[src/rtl/control_sequencer.sv]
// Control-unit sequencer: fetch (T0-T2) then execute (T3-T6) for three-operand, MUL/DIV and illegal ops.
// Optional build macro SEQ_SINGLE_STEP_EN adds a `step` input that gates every non-IDLE transition.
module control_sequencer (
  input  logic        clock,
  input  logic        clear,
  input  logic        run,
`ifdef SEQ_SINGLE_STEP_EN
  input  logic        step,
`endif
  input  logic [31:0] IR,
  output logic [4:0]  BusDataSelect,
  output logic [3:0]  GP_addr,
  output logic        e_PC,
  output logic        e_IR,
  output logic        e_Y,
  output logic        e_Z,
  output logic        e_HI,
  output logic        e_LO,
  output logic        e_MDR,
  output logic        e_MAR,
  output logic        e_GP,
  output logic        incPC,
  output logic        MDR_read,
  output logic [3:0]  ALU_op,
  output logic        busy,
  output logic        done,
  output logic        illegal
);

  localparam logic [4:0] SEL_ZHI = 5'b10010;
  localparam logic [4:0] SEL_ZLO = 5'b10011;
  localparam logic [4:0] SEL_PC  = 5'b10100;
  localparam logic [4:0] SEL_MDR = 5'b10101;
  localparam logic [3:0] OP_MUL  = 4'b0101;
  localparam logic [3:0] OP_DIV  = 4'b0110;

  typedef enum logic [2:0] {IDLE, T0, T1, T2, T3, T4, T5, T6} state_t;

  state_t     state;
  state_t     state_next;
  logic       illegal_q;
  logic [3:0] ra;
  logic [3:0] rb;
  logic [3:0] rc;
  logic [3:0] op;
  logic       is_illegal;
  logic       is_muldiv;
  logic       advance;
  logic       unused_ir_bits;

  assign ra             = IR[26:23];
  assign rb             = IR[22:19];
  assign rc             = IR[18:15];
  assign op             = IR[30:27];
  assign is_illegal     = IR[31];
  assign is_muldiv      = !is_illegal && ((op == OP_MUL) || (op == OP_DIV));
  assign unused_ir_bits = ^IR[14:0];

`ifdef SEQ_SINGLE_STEP_EN
  assign advance = step;
`else
  assign advance = 1'b1;
`endif

  always_ff @(posedge clock or posedge clear) begin
    if (clear) state <= IDLE;
    else       state <= state_next;
  end

  // Sticky until reset; the T3 decode term below makes it visible within T3 itself.
  always_ff @(posedge clock or posedge clear) begin
    if (clear)                                illegal_q <= 1'b0;
    else if ((state == T3) && is_illegal)     illegal_q <= 1'b1;
  end

  always_comb begin
    state_next = state;
    case (state)
      IDLE: if (run) state_next = T0;
      T0:   state_next = T1;
      T1:   state_next = T2;
      T2:   state_next = T3;
      T3:   state_next = is_illegal ? (run ? T0 : IDLE) : T4;
      T4:   state_next = T5;
      T5:   state_next = is_muldiv ? T6 : (run ? T0 : IDLE);
      T6:   state_next = run ? T0 : IDLE;
      default: state_next = IDLE;
    endcase
    if ((state != IDLE) && !advance) state_next = state;
  end

  // Moore decode of state and IR fields.
  always_comb begin
    BusDataSelect = 5'd0;
    GP_addr       = 4'd0;
    e_PC          = 1'b0;
    e_IR          = 1'b0;
    e_Y           = 1'b0;
    e_Z           = 1'b0;
    e_HI          = 1'b0;
    e_LO          = 1'b0;
    e_MDR         = 1'b0;
    e_MAR         = 1'b0;
    e_GP          = 1'b0;
    incPC         = 1'b0;
    MDR_read      = 1'b0;
    ALU_op        = 4'd0;
    done          = 1'b0;
    busy          = (state != IDLE);
    illegal       = illegal_q || ((state == T3) && is_illegal);
    case (state)
      T0: begin
        BusDataSelect = SEL_PC;
        e_MAR         = 1'b1;
        incPC         = 1'b1;
        e_Z           = 1'b1;
      end
      T1: begin
        BusDataSelect = SEL_ZLO;
        e_PC          = 1'b1;
        MDR_read      = 1'b1;
        e_MDR         = 1'b1;
      end
      T2: begin
        BusDataSelect = SEL_MDR;
        e_IR          = 1'b1;
      end
      T3: begin
        if (is_illegal) begin
          done = 1'b1;
        end else begin
          BusDataSelect = is_muldiv ? 5'(ra) : 5'(rb);
          e_Y           = 1'b1;
        end
      end
      T4: begin
        BusDataSelect = is_muldiv ? 5'(rb) : 5'(rc);
        e_Z           = 1'b1;
        ALU_op        = op;
      end
      T5: begin
        BusDataSelect = SEL_ZLO;
        if (is_muldiv) begin
          e_LO = 1'b1;
        end else begin
          GP_addr = ra;
          e_GP    = 1'b1;
          done    = 1'b1;
        end
      end
      T6: begin
        BusDataSelect = SEL_ZHI;
        e_HI          = 1'b1;
        done          = 1'b1;
      end
      default: ;
    endcase
  end

endmodule

[config.mk]
export PLATFORM = asap7
export DESIGN_NAME = control_sequencer
export DESIGN_NICKNAME = d
export VERILOG_FILES = /design/src/rtl/control_sequencer.sv
export SDC_FILE = /design/constraint.sdc
export NUM_CORES = 1
export LEC_CHECK = 0
export ABC_AREA = 1
export BUFFER_PORTS_ARGS = -buffer_cell BUFx2_ASAP7_75t_R
export CORE_ASPECT_RATIO = 1.5
export CORE_MARGIN = 2
export CORE_UTILIZATION = 35
export CORNER = BC
export CTS_BUF_LIST = BUFx16f_ASAP7_75t_R
export CTS_CLUSTER_DIAMETER = 50
export CTS_CLUSTER_SIZE = 25
export DETAILED_ROUTE_END_ITERATION = 7
export PLACE_DENSITY = 0.7
export SLEW_MARGIN = 20
export SYNTH_ARGS = -nofsm -noshare
export SYNTH_HDL_FRONTEND = slang
export SYNTH_SLANG_ARGS = --single-unit
[constraint.sdc]
# times in ps, capacitances in fF
create_clock -name clock -period 210 [get_ports clock]
set_clock_uncertainty 20 [all_clocks]
set_input_delay 10.5 -clock clock [delete_from_list [all_inputs] [get_ports clock]]
set_output_delay 10.5 -clock clock [all_outputs]
set_load 2 [all_outputs]
# After elaboration in Yosys (flattened, before gate mapping)
# Index checks and enable logic that the tools add are counted.
# W data, S select, Z words.
# word_totals
ff_bits	4
ram_bits	0
inputBits	35
latchBits	0
memories	0
rom_bits	0
word_cells	46
# op_classes
n_addsub	0
n_bitwise	0
mul	0
eq_ne	10
div	0
mux	25
shifts	0
reduce_logical	9
order_cmp	0
# ops
op	count
$pmux W5 S6	1
$mux W4	6
$pmux W3 S8	1
$mux W1	13
$eq A3 B3 Y1 const B	4
$mux W3	3
$eq A4 B3 Y1 const B	2
$eq A3 B2 Y1 const B	2
$reduce_or A2 Y1	2
$eq A3 B1 Y1 const B	1
$logic_not A3 Y1	1
$pmux W1 S3	1
$reduce_bool A3 Y1	1
$logic_and A1 B1 Y1	2
$logic_or A1 B1 Y1	2
$ne A2 B2 Y1 const B	1
$logic_not A1 Y1	1

# Longest topological paths before layout
# Gate-level depths: netlist of run 1.
# logic_depth
word_depth	6
ltp_mapped	7
ltp_nobuf	7

# Worst setup path after synthesis of run 1
# No wires, ideal clock.
# synth_path
kind	register -> output
start	reg state[2]
end	out BusDataSelect[0]
slack_ps	31.5
path_stages_with_launch	7
required_ps	179.5
arrival_time_ps	148.0
path_cell_list	DFFASRHQNx1 -> INVx4 -> BUFx12f -> AND4x1 -> BUFx6f -> OAI21x1 -> NAND2x2
# synth_between
elab_chain_len	3
elab_cells_between_ends	9
classes_between	7 x eq/ne; 1 x mux; 1 x reduce/logical
# synth_lines
element	line_no	rtl
start: declaration	39	state_t state;
start signal: assignment	67	else state <= state_next;
$eq A3 B3 Y1 or $eq A3 B2 Y1 (tied branches)	111	case (state)
$reduce_or A2 Y1 (no line)	-	
$pmux W5 S6 (*)	111	
end: declaration	11	output logic [4:0] BusDataSelect,
# Every way passes the cells marked *; elsewhere a longest branch is shown, timed or not.

# Worst setup path after layout of run 1
# layout_path
start	reg state[0]
end	out BusDataSelect[0]
# The elaborated chain is that of the path after synthesis.

==> impl_metrics.yaml, run 1 <==
floorplanning:
  core_area_sq_um: 28.7
  fp.dieArea_sq_um: 91.8
  die_h_microns: 10.8
  chipWidth_microns: 8.52
  rows: 24
  io_pins: 62
  start_util: 0.373
clocking:
  cts_buffer_depth: 2
  cts.sinks: 4
  insertion_delay_ps: 26
  cts_tree: "built"
  cts_buffers: 3
  clockRootBuffer: "BUFx16f"
  cts_max_level: 1
  clk_pin_slew_ps: 5
logic_synthesis:
  synthTopCellsByArea: "DFFASRHQNx1 (14%), NOR2x1 (11%), AND3x1 (9.8%), AOI21x1 (7.6%), NAND2x1 (7.3%)"
  yosysWarnings: 1
  syn_avg_cell_area_sq_um: 0.109
  synthCells: 98
  synth_xor_xnor_area_share: 0.0163
  ys_seq_area_frac: 0.141
  synth_comb_area_leader: "simple AND/OR/NAND/NOR gates"
  synth_compound_area_frac: 0.196
  synthSimpleGateAreaFrac: 0.452
  netlist_area_sq_um: 10.7
  synth-seq-cells: 4
  synth_top_cell_by_area: "DFFASRHQNx1"
  yosys.area.top_type_share: 0.141
  synth.distinct_cells: 24
  synthAdderAreaFrac: 0
run_status:
  status: "finished, final reports clean"
timing:
  layout_min_cycle_time_ps: 203
  finalHoldViolCount: 0
  setup_slack_ps: 6.80
  setup_violations: 0
  max_freq_ghz: 4.92
  setup_tns_ps: 0
  drv_slew: 0
  rsz0062_at_grt: "false"
  tightest_slew_ps: 45.3
  relSlewSlack: 0.859
  fin_crit_sh: 0.968
setup_path:
  reg2reg_slack_ps: 34
  cp_max_fo: 5
  ff2ff_path_depth: 6
  r2r_start: "state[0]$_DFFE_PP0P_"
  worstSetupEndpointType: "output pin"
  required_ps: 180
  worstSetupPathType: "register to output pin"
  crit_path_start: "state[0]$_DFFE_PP0P_"
  cp.arrival_ps: 173
  start_kind: "register"
  r2r-end: "state[2]$_DFFE_PP0P_"
route:
  drtIter0Drc: 7
  ant_nets: 0
  dr.pass1.iters: 3
  route.detailed.drc: 0
  vias: 1012
  avgViaCountPerCell: 4.91
  wirelength_microns: 307
  wire_per_inst_microns: 1.49
global_route:
  grt_max_degree: 11
  grt_overflow: 0
  grt_pass1_wl_microns: 475
  grt_usage: 0.0421
  grt_pass1_vias: 1013
cells_and_area:
  utilization: 0.589
  nNetsFinal: 195
  regArea_sq_um: 1.52
  diodes: 0
  drive_above_1_share: 0.538
  area_growth_pct: 57.8
  multi_input_area_sq_um: 7.25
  nFillCells: 177
placement:
  gp_congestion: 0.526
  numPortBuffers: 46
  hpwl_microns: 271
  dp_slack_ps: 16.7
worst_hold_path:
  min-delay-start: "run"
  holdPathEnd: "state[0]$_DFFE_PP0P_"
  hold_depth: 5
  hp-class: "input pin to register"
power:
  total_leakage_power_nw: 10.6
  ir_drop_uv: 11000
  pwr_density_cell_nw_per_um2: 35800
job:
  max-cap-violations: 0
[flip-flops by register name, summed over array words and instances (netlist names)]
signal	count
illegal_q	1
state	3
[Yosys cell counts]
cell and instances:
AND4x1 2, BUFx6f 3, NAND2x1 9, AND2x2 4
BUFx2 3, NOR2x1 13, NAND2x2 5, AO21x1 5
OR3x1 1, XNOR2x1 1, OAI22x1 1, AND3x1 12
INVx1 11, BUFx12f 2, DFFASRHQNx1 4, AOI21x1 7
TIEHIx1 1, INVx2 2, NOR2x2 2, AND3x4 1
INVx3 1, INVx5 1, OAI21x1 6, INVx4 1
[cell type report]
cell class,count,area share
Tie cell,4,0.0103
Inverter,16,0.0526
Sequential cell,4,0.0897
Timing Repair Buffer,62,0.279
Multi-Input combinational cell,69,0.428
Tap cell,48,0.0828
Clock buffer,3,0.0569
[cells in the final DEF, fill, tap and decap left out, drive strengths merged, types with 2 or more instances in the layout]
cell type  instances
BUF               65
INV               16
NOR2              15
NAND2             14
AND3              13
AOI21              7
OAI21              6
AO21               5
AND2               4
DFFASRHQN          4
TIEHI              4
AND4               2
[power by group]
| group | internal, mW | total, mW | leakage, nW | switching, mW |
|---|---|---|---|---|
| Combinational | 0.182 | 0.395 | 9.10 | 0.213 |
| Sequential | 0.0425 | 0.0594 | 0.472 | 0.0169 |
| Clock | 0.129 | 0.151 | 0.978 | 0.0220 |
| Total | 0.354 | 0.606 | 10.6 | 0.252 |
[per-layer routing]
metal,wire (microns),vias up,share of wire,global-route usage
M7,0,-,0,0
M6,0,0,0,0
M5,17,0,0.055,0.0196
M4,50,23,0.16,0.0383
M3,145,53,0.47,0.0821
M2,95,515,0.31,0.0671
M1,-,421,-,-
[critical path, cell delays in order (launching register included)]
cell	delay [ps]
DFFASRHQNx1	50
BUFx3	25
INVx4	9
NOR2x2	8
AO21x1	19
AOI21x1	14
NAND2x2	6
BUFx3	14
[kinds of logic after synthesis]
logic type | count (synthesis)
XOR/XNOR | 1
AND/OR/NAND/NOR | 49
AO/OA/AOI/OAI | 19
flip-flops | 4
buffers and inverters | 24
other | 1
[stage by stage]
stage / instance area (sq um) / hold WS, ps / std cells / power, mW
detailed placement: 14.9 / -0.144 / 192 / 0.419
global route: 16.9 / 5.29 / 206 / 0.631
floorplan: 10.8 / -14.2 / 101 / 0.345
global placement: 14.9 / -0.0660 / 192 / 0.416
CTS: 16.5 / 3.32 / 204 / 0.587
finish: 16.9 / 4.44 / 206 / 0.606
[what timing repair did]
item,CTS,global route
endpoints found under the hold margin,6,0
setup buffers,2,2
resized for setup,2,6
setup endpoints to repair,4,3
pin swaps,1,0
hold buffers,7,0
[worst max path at each step]
stage | endpoint | slack (ps) | cells past startpoint
final | BusDataSelect[0] | 7 | 7
after detailed placement | BusDataSelect[0] | 17 | 7
after global routing | BusDataSelect[0] | 1 | 7
after floorplan | BusDataSelect[0] | 32 | 6
after global placement | BusDataSelect[2] | 18 | 7
after CTS | BusDataSelect[0] | -4 | 7
Power figures use the tool's default switching activity.
==> inputs of run 2 (changes only) <==
==> constraint.sdc (replaced) <==
# times in ps, capacitances in fF
create_clock -name clock -period 195 [get_ports clock]
set_clock_uncertainty 20 [all_clocks]
set_input_delay 9.75 -clock clock [delete_from_list [all_inputs] [get_ports clock]]
set_output_delay 9.75 -clock clock [all_outputs]
set_load 2 [all_outputs]
==> run 2 against run 1 <==
The run now ends with negative setup slack unresolved. Final cell count grew 2.9%. Critical path depth unchanged. Sequential power decreased by 6.4%. Global-route usage down 0.13 points. Flip-flop and latch count unchanged. Largest power group unchanged.
==> impl_metrics.yaml, run 2 (same netlist as run 1, synthesis figures left out) <==
cells_and_area:
  nFillCells: 175
  multi_input_area_sq_um: 7.19
  area_growth_pct: 64.1
  fin_area_sq_um: 17.6
  layout.cells.most_common_list: "BUFx2 (47), BUFx3 (17), AND3x1 (12), NOR2x1 (12)"
  reg.largest.list: "state x3, illegal_q x1"
  regArea_sq_um: 1.52
  drive_above_1_share: 0.561
  largest_reg_flops: 3
  nNetsFinal: 201
  largest_register: "state"
  fin_cells: 212
  diodes: 0
  final_common_cell: "BUFx2"
route:
  ant_nets: 0
  route.detailed.drc: 0
  drtIter0Drc: 6
  wl_m3_microns: 149
  dr.pass1.iters: 3
  vias: 1030
  wirelength_m2_microns: 96
  avgViaCountPerCell: 4.86
  wl_m4_microns: 52
  wirelength_microns: 318
  wire_per_inst_microns: 1.50
floorplanning:
  start_util: 0.373
  chipWidth_microns: 8.52
  die_h_microns: 10.8
  rows: 24
  io_pins: 62
  core_area_sq_um: 28.7
  fp.dieArea_sq_um: 91.8
power:
  ir_drop_uv: 16800
  total_leakage_power_nw: 11.3
  p_switching_uw: 277
  combPwrFrac: 0.683
  pwr_density_cell_nw_per_um2: 39300
  p_int_uw: 415
  p_seq_frac: 0.080
  clock_power_share: 0.237
  power_uw: 692
  p_sw_frac: 0.400
setup_path:
  worstSetupEndpointType: "output pin"
  cp-endpoint: "BusDataSelect[2]"
  r2r_start: "state[2]$_DFFE_PP0P_"
  ff2ff_path_depth: 5
  crit_slowest_cell: "DFFASRHQNx1"
  cp.arrival_ps: 167
  worstSetupPathType: "register to output pin"
  reg2reg_slack_ps: 24
  cp_num_cells: 7
  critPathBufInv: 2
  crit_chain: "BUFx3 -> NOR2x2 -> NAND2x2 -> AOI21x1 -> AOI21x1 -> NAND2x2 -> BUFx3"
  required_ps: 165
  crit_family: "flip-flops"
  cp_max_fo: 4
  start_kind: "register"
  slowest_delay_ps: 46
  crit_path_start: "state[0]$_DFFE_PP0P_"
  r2r-end: "state[0]$_DFFE_PP0P_"
worst_hold_path:
  hp-class: "input pin to register"
run_status:
  violations: "negative setup slack"
  status: "finished with violations"
clocking:
  cts_buffer_depth: 2
  cts_max_level: 1
  cts_buffers: 3
  insertion_delay_ps: 26
  cts_tree: "built"
  cts.sinks: 4
  clk_pin_slew_ps: 5
  clockRootBuffer: "BUFx16f"
global_route:
  grt_overflow: 0
  grt_pass1_wl_microns: 460
  grt_max_degree: 14
  grt_usage: 0.0408
  grt_pass1_vias: 971
timing:
  setup_tns_ps: -4.01
  rsz0062_at_grt: "true"
  tightest_slew_ps: 35.8
  relSlewSlack: 0.888
  finalHoldViolCount: 0
  max_freq_ghz: 5.07
  setup_violations: 3
  drv_slew: 0
  setup_slack_ps: -2.22
  fin_crit_sh: 1.01
  layout_min_cycle_time_ps: 197
placement:
  hpwl_microns: 274
  numPortBuffers: 46
  dpl_cell_area_sq_um: 14.9
  post-place-cells: 193
  gp_congestion: 0.530
  dp_slack_ps: 4.09
job:
  max-cap-violations: 0
## run 2: final cells by class
type | instances | area share
Sequential cell | 4 | 0.0862
Timing Repair Buffer | 68 | 0.309
Inverter | 16 | 0.0514
Multi-Input combinational cell | 69 | 0.409
Tie cell | 4 | 0.00995
Clock buffer | 3 | 0.0547
Tap cell | 48 | 0.0796
## run 2: how the worst min path moves through the flow
| stage | slack [ps] | depth (start not counted) | to | from |
|---|---|---|---|---|
| after CTS | 3 | 5 | state[0]$_DFFE_PP0P_ | run |
| after global routing | 4 | 5 | state[0]$_DFFE_PP0P_ | run |
| after floorplan | -15 | 1 | illegal_q$_DFFE_PP0P_ | clear |
| final | 4 | 5 | state[0]$_DFFE_PP0P_ | run |
| after detailed placement | -0.9 | 2 | state[0]$_DFFE_PP0P_ | clear |
| after global placement | -0.8 | 2 | illegal_q$_DFFE_PP0P_ | clear |
## run 2: metal layers
layer	global-route usage	vias to the layer above	part of all wire
M1	-	433	-
M2	0.0623	501	0.30
M3	0.0794	75	0.47
M4	0.0387	21	0.16
M5	0.0210	0	0.063
M6	0	0	0
M7	0	-	0
## run 2: worst register-to-register path: stages, from the launching register on
cell	delay (ps)
DFFASRHQNx1	49
INVx4	12
AND4x2	37
BUFx3	21
OAI21x1	9
AOI21x1	9
## run 2: power groups by stage
stage / Combinational (mW) / Clock [mW] / Sequential [mW]
after floorplan: 0.314 / 0 / 0.0569
after global placement: 0.385 / 0 / 0.0676
after detailed placement: 0.389 / 0 / 0.0674
after CTS: 0.447 / 0.165 / 0.0564
after global routing: 0.493 / 0.169 / 0.0562
final: 0.472 / 0.164 / 0.0556
## run 2: stage by stage
step	hold WS [ps]	utilization
2_1_floorplan	-15.0	-
3_3_place_gp	-0.848	0.521
3_5_place_dp	-0.868	0.521
4_1_cts	3.18	0.593
5_1_grt	4.17	0.613
6_report	3.71	0.613
## run 2: repair_timing
action / 4_1_cts / 5_1_grt
setup endpoints to repair: 16 / 16
pin swaps: 4 / 6
resized for setup: 9 / 6
setup buffers: 4 / 5
hold buffers: 7 / 0
endpoints found under the hold margin: 6 / 0
==> inputs of run 3 (changes only) <==
--- a/config.mk
+++ b/config.mk
@@ -5,17 +5,16 @@
 export SDC_FILE = /design/constraint.sdc
 export NUM_CORES = 1
 export LEC_CHECK = 0
-export ABC_AREA = 1
+export ABC_AREA = 0
 export BUFFER_PORTS_ARGS = -buffer_cell BUFx2_ASAP7_75t_R
-export CORE_ASPECT_RATIO = 1.5
 export CORE_MARGIN = 2
-export CORE_UTILIZATION = 35
+export CORE_UTILIZATION = 40
 export CORNER = BC
 export CTS_BUF_LIST = BUFx16f_ASAP7_75t_R
 export CTS_CLUSTER_DIAMETER = 50
 export CTS_CLUSTER_SIZE = 25
 export DETAILED_ROUTE_END_ITERATION = 7
-export PLACE_DENSITY = 0.7
+export PLACE_DENSITY = 0.8
 export SLEW_MARGIN = 20
 export SYNTH_ARGS = -nofsm -noshare
 export SYNTH_HDL_FRONTEND = slang
==> run 3 against run 2 <==
The run still ends with negative setup slack unresolved. Largest power group unchanged. Critical path depth decreased by 2. Global-route usage is 1.0 points higher. Setup slack got worse by 8.6 ps. Final cell count down 10%. Final area fell by 3.4%. Register-to-register slack lost 7 ps. Hold slack better by 2.0 ps. Combinational power is 1% higher. Via count is 6.2% higher.
==> impl_metrics.yaml, run 3 <==
setup_path:
  slowest_delay_ps: 50
  crit_chain: "INVx1 -> AND4x2 -> AND3x1 -> AO221x2 -> BUFx3"
  cp.arrival_ps: 176
  cp_max_fo: 7
  worstSetupEndpointType: "output pin"
  worstSetupPathType: "register to output pin"
  crit_slowest_cell: "DFFASRHQNx1"
  required_ps: 165
  start_kind: "register"
placement:
  gp_congestion: 0.530
  numPortBuffers: 46
  hpwl_microns: 270
  dpl_cell_area_sq_um: 13.8
logic_synthesis:
  synth-seq-cells: 4
  yosysWarnings: 1
  synth_comb_area_leader: "simple AND/OR/NAND/NOR gates"
  ys_seq_area_frac: 0.159
  async_reset_ff_frac: 1.00
  synth_compound_area_frac: 0.229
  synth.most_common_cell: "AND3x1"
  synthCells: 86
  synth_top_cell_by_area: "DFFASRHQNx1"
  syn_avg_cell_area_sq_um: 0.111
  synthTopCellsByArea: "DFFASRHQNx1 (16%), AND3x1 (13%), AND2x2 (7.3%), AO21x1 (5.5%), AND4x1 (4.3%)"
  synth_xor_xnor_area_share: 0.0351
  synth_ff_type: "DFFASRHQNx1"
  synthAdderAreaFrac: 0
  synth.distinct_cells: 31
  yosys.area.top_type_share: 0.159
  synthSimpleGateAreaFrac: 0.447
  netlist_area_sq_um: 9.55
  yosys-top-cells-count: "AND3x1 (14), AND2x2 (8), AO21x1 (6), INVx1 (6)"
cells_and_area:
  reg.largest.list: "state x3, illegal_q x1"
  nNetsFinal: 193
  largest_reg_flops: 3
  drive_above_1_share: 0.647
  layout.cells.most_common_list: "BUFx2 (36), BUFx3 (31), AND3x1 (14)"
  largest_register: "state"
  final_common_cell: "BUFx2"
  diodes: 0
  fin_area_sq_um: 17.0
  area_growth_pct: 77.9
global_route:
  grt_max_degree: 12
  grt_pass1_vias: 1092
  gr-max-usage-layer: "M3"
  grt_overflow: 0
  use_m4: 0.0495
  m2_usage: 0.0684
  grt_usage: 0.0512
  grt_pass1_wl_microns: 506
  m3_usage: 0.107
timing:
  finalHoldViolCount: 0
  fin_crit_sh: 1.06
  setup_violations: 11
  drv_slew: 0
  layout_min_cycle_time_ps: 206
  max_freq_ghz: 4.86
  relSlewSlack: 0.891
  setup_tns_ps: -65.0
  setup_slack_ps: -10.8
  tightest_slew_ps: 34.7
  rsz0062_at_grt: "true"
power:
  total_leakage_power_nw: 11.9
  pwr_density_cell_nw_per_um2: 41300
  p_sw_frac: 0.355
  p_seq_frac: 0.087
  p_switching_uw: 249
  power_uw: 701
  ir_drop_uv: 17300
  clock_power_share: 0.234
  combPwrFrac: 0.680
  p_int_uw: 452
job:
  max-cap-violations: 0
route:
  ant_nets: 0
  wire_per_inst_microns: 1.82
  drtIter0Drc: 19
  avgViaCountPerCell: 5.76
  wirelength_microns: 346
  dr.pass1.iters: 3
  vias: 1094
  route.detailed.drc: 0
run_status:
  status: "finished with violations"
  violations: "negative setup slack"
floorplanning:
  chipWidth_microns: 8.89
  io_pins: 62
  die_h_microns: 8.89
  core_area_sq_um: 22.1
  rows: 17
  fp.dieArea_sq_um: 79.0
  start_util: 0.433
clocking:
  cts_buffer_depth: 2
  clk_pin_slew_ps: 5
  cts_buffers: 3
  cts.sinks: 4
  cts_max_level: 1
  clockRootBuffer: "BUFx16f"
  cts_tree: "built"
  insertion_delay_ps: 26
worst_hold_path:
  hp-class: "input pin to register"
[run 3: path summary, 6_finish.rpt]
check / slack (ps) / to / startpoint / cells after the start
max in group asynchronous: 132 / state[2]$_DFFE_PP0P_ / clear / 6
hold reg to reg: 21 / illegal_q$_DFFE_PP0P_ / illegal_q$_DFFE_PP0P_ / 1
hold / removal: 6 / state[0]$_DFFE_PP0P_ / run / 4
setup / recovery: -11 / BusDataSelect[3] / state[2]$_DFFE_PP0P_ / 5
setup reg to reg: 17 / illegal_q$_DFFE_PP0P_ / state[0]$_DFFE_PP0P_ / 6
min in group asynchronous: 12 / state[1]$_DFFE_PP0P_ / clear / 6
[run 3: cell type report]
type	count	area (sq um)
Timing Repair Buffer	72	6.07
Inverter	8	0.408
Tie cell	4	0.175
Tap cell	34	0.991
Sequential cell	4	1.52
Fill cell	130	5.07
Multi-Input combinational cell	65	6.87
Clock buffer	3	0.962
[run 3: power groups by stage]
stage / Combinational (mW) / Clock, mW / Sequential [mW]
final: 0.477 / 0.164 / 0.0607
after global routing: 0.493 / 0.166 / 0.0615
after CTS: 0.427 / 0.165 / 0.0625
after detailed placement: 0.374 / 0 / 0.0611
after global placement: 0.370 / 0 / 0.0617
after floorplan: 0.282 / 0 / 0.0540
[run 3: logic make-up after synthesis]
| logic type | Yosys count |
|---|---|
| other | 1 |
| DFF | 4 |
| AOI/OAI and AO/OA | 18 |
| xor gates and xnor gates | 2 |
| and+or+nand+nor | 45 |
| buffers and inverters | 16 |
[run 3: routing by layer]
layer | up-vias | routed length [microns]
M1 | 442 | -
M2 | 552 | 92
M3 | 69 | 168
M4 | 31 | 57
M5 | 0 | 28
M6 | 0 | 0
M7 | - | 0
[run 3: repair_timing]
item                                    in CTS  in global routing
hold buffers                                 7                  0
endpoints found under the setup margin      14                 20
setup buffers                                5                  6
gates resized for setup                     25                  5
pin swaps                                    9                  5
hold endpoints to repair                     6                  0
cloned                                       0                  1
[run 3: critical path, delay by kind of cell, from the launching register on]
family,cells,cell delay (ps)
buffers and inverters,2,28
AOI/OAI and AO/OA,1,16
DFF,1,50
and+or+nand+nor,2,55
[run 3: stage by stage]
stage	instances	hold slack, ps	util	setup slack, ps
6_report	190	5.75	0.770	-10.8
4_1_cts	183	5.05	0.735	-14.6
3_5_place_dp	168	-0.752	0.627	8.27
2_1_floorplan	89	-15.0	-	27.3
5_1_grt	190	6.93	0.770	-16.8
3_3_place_gp	168	-0.789	0.627	7.81
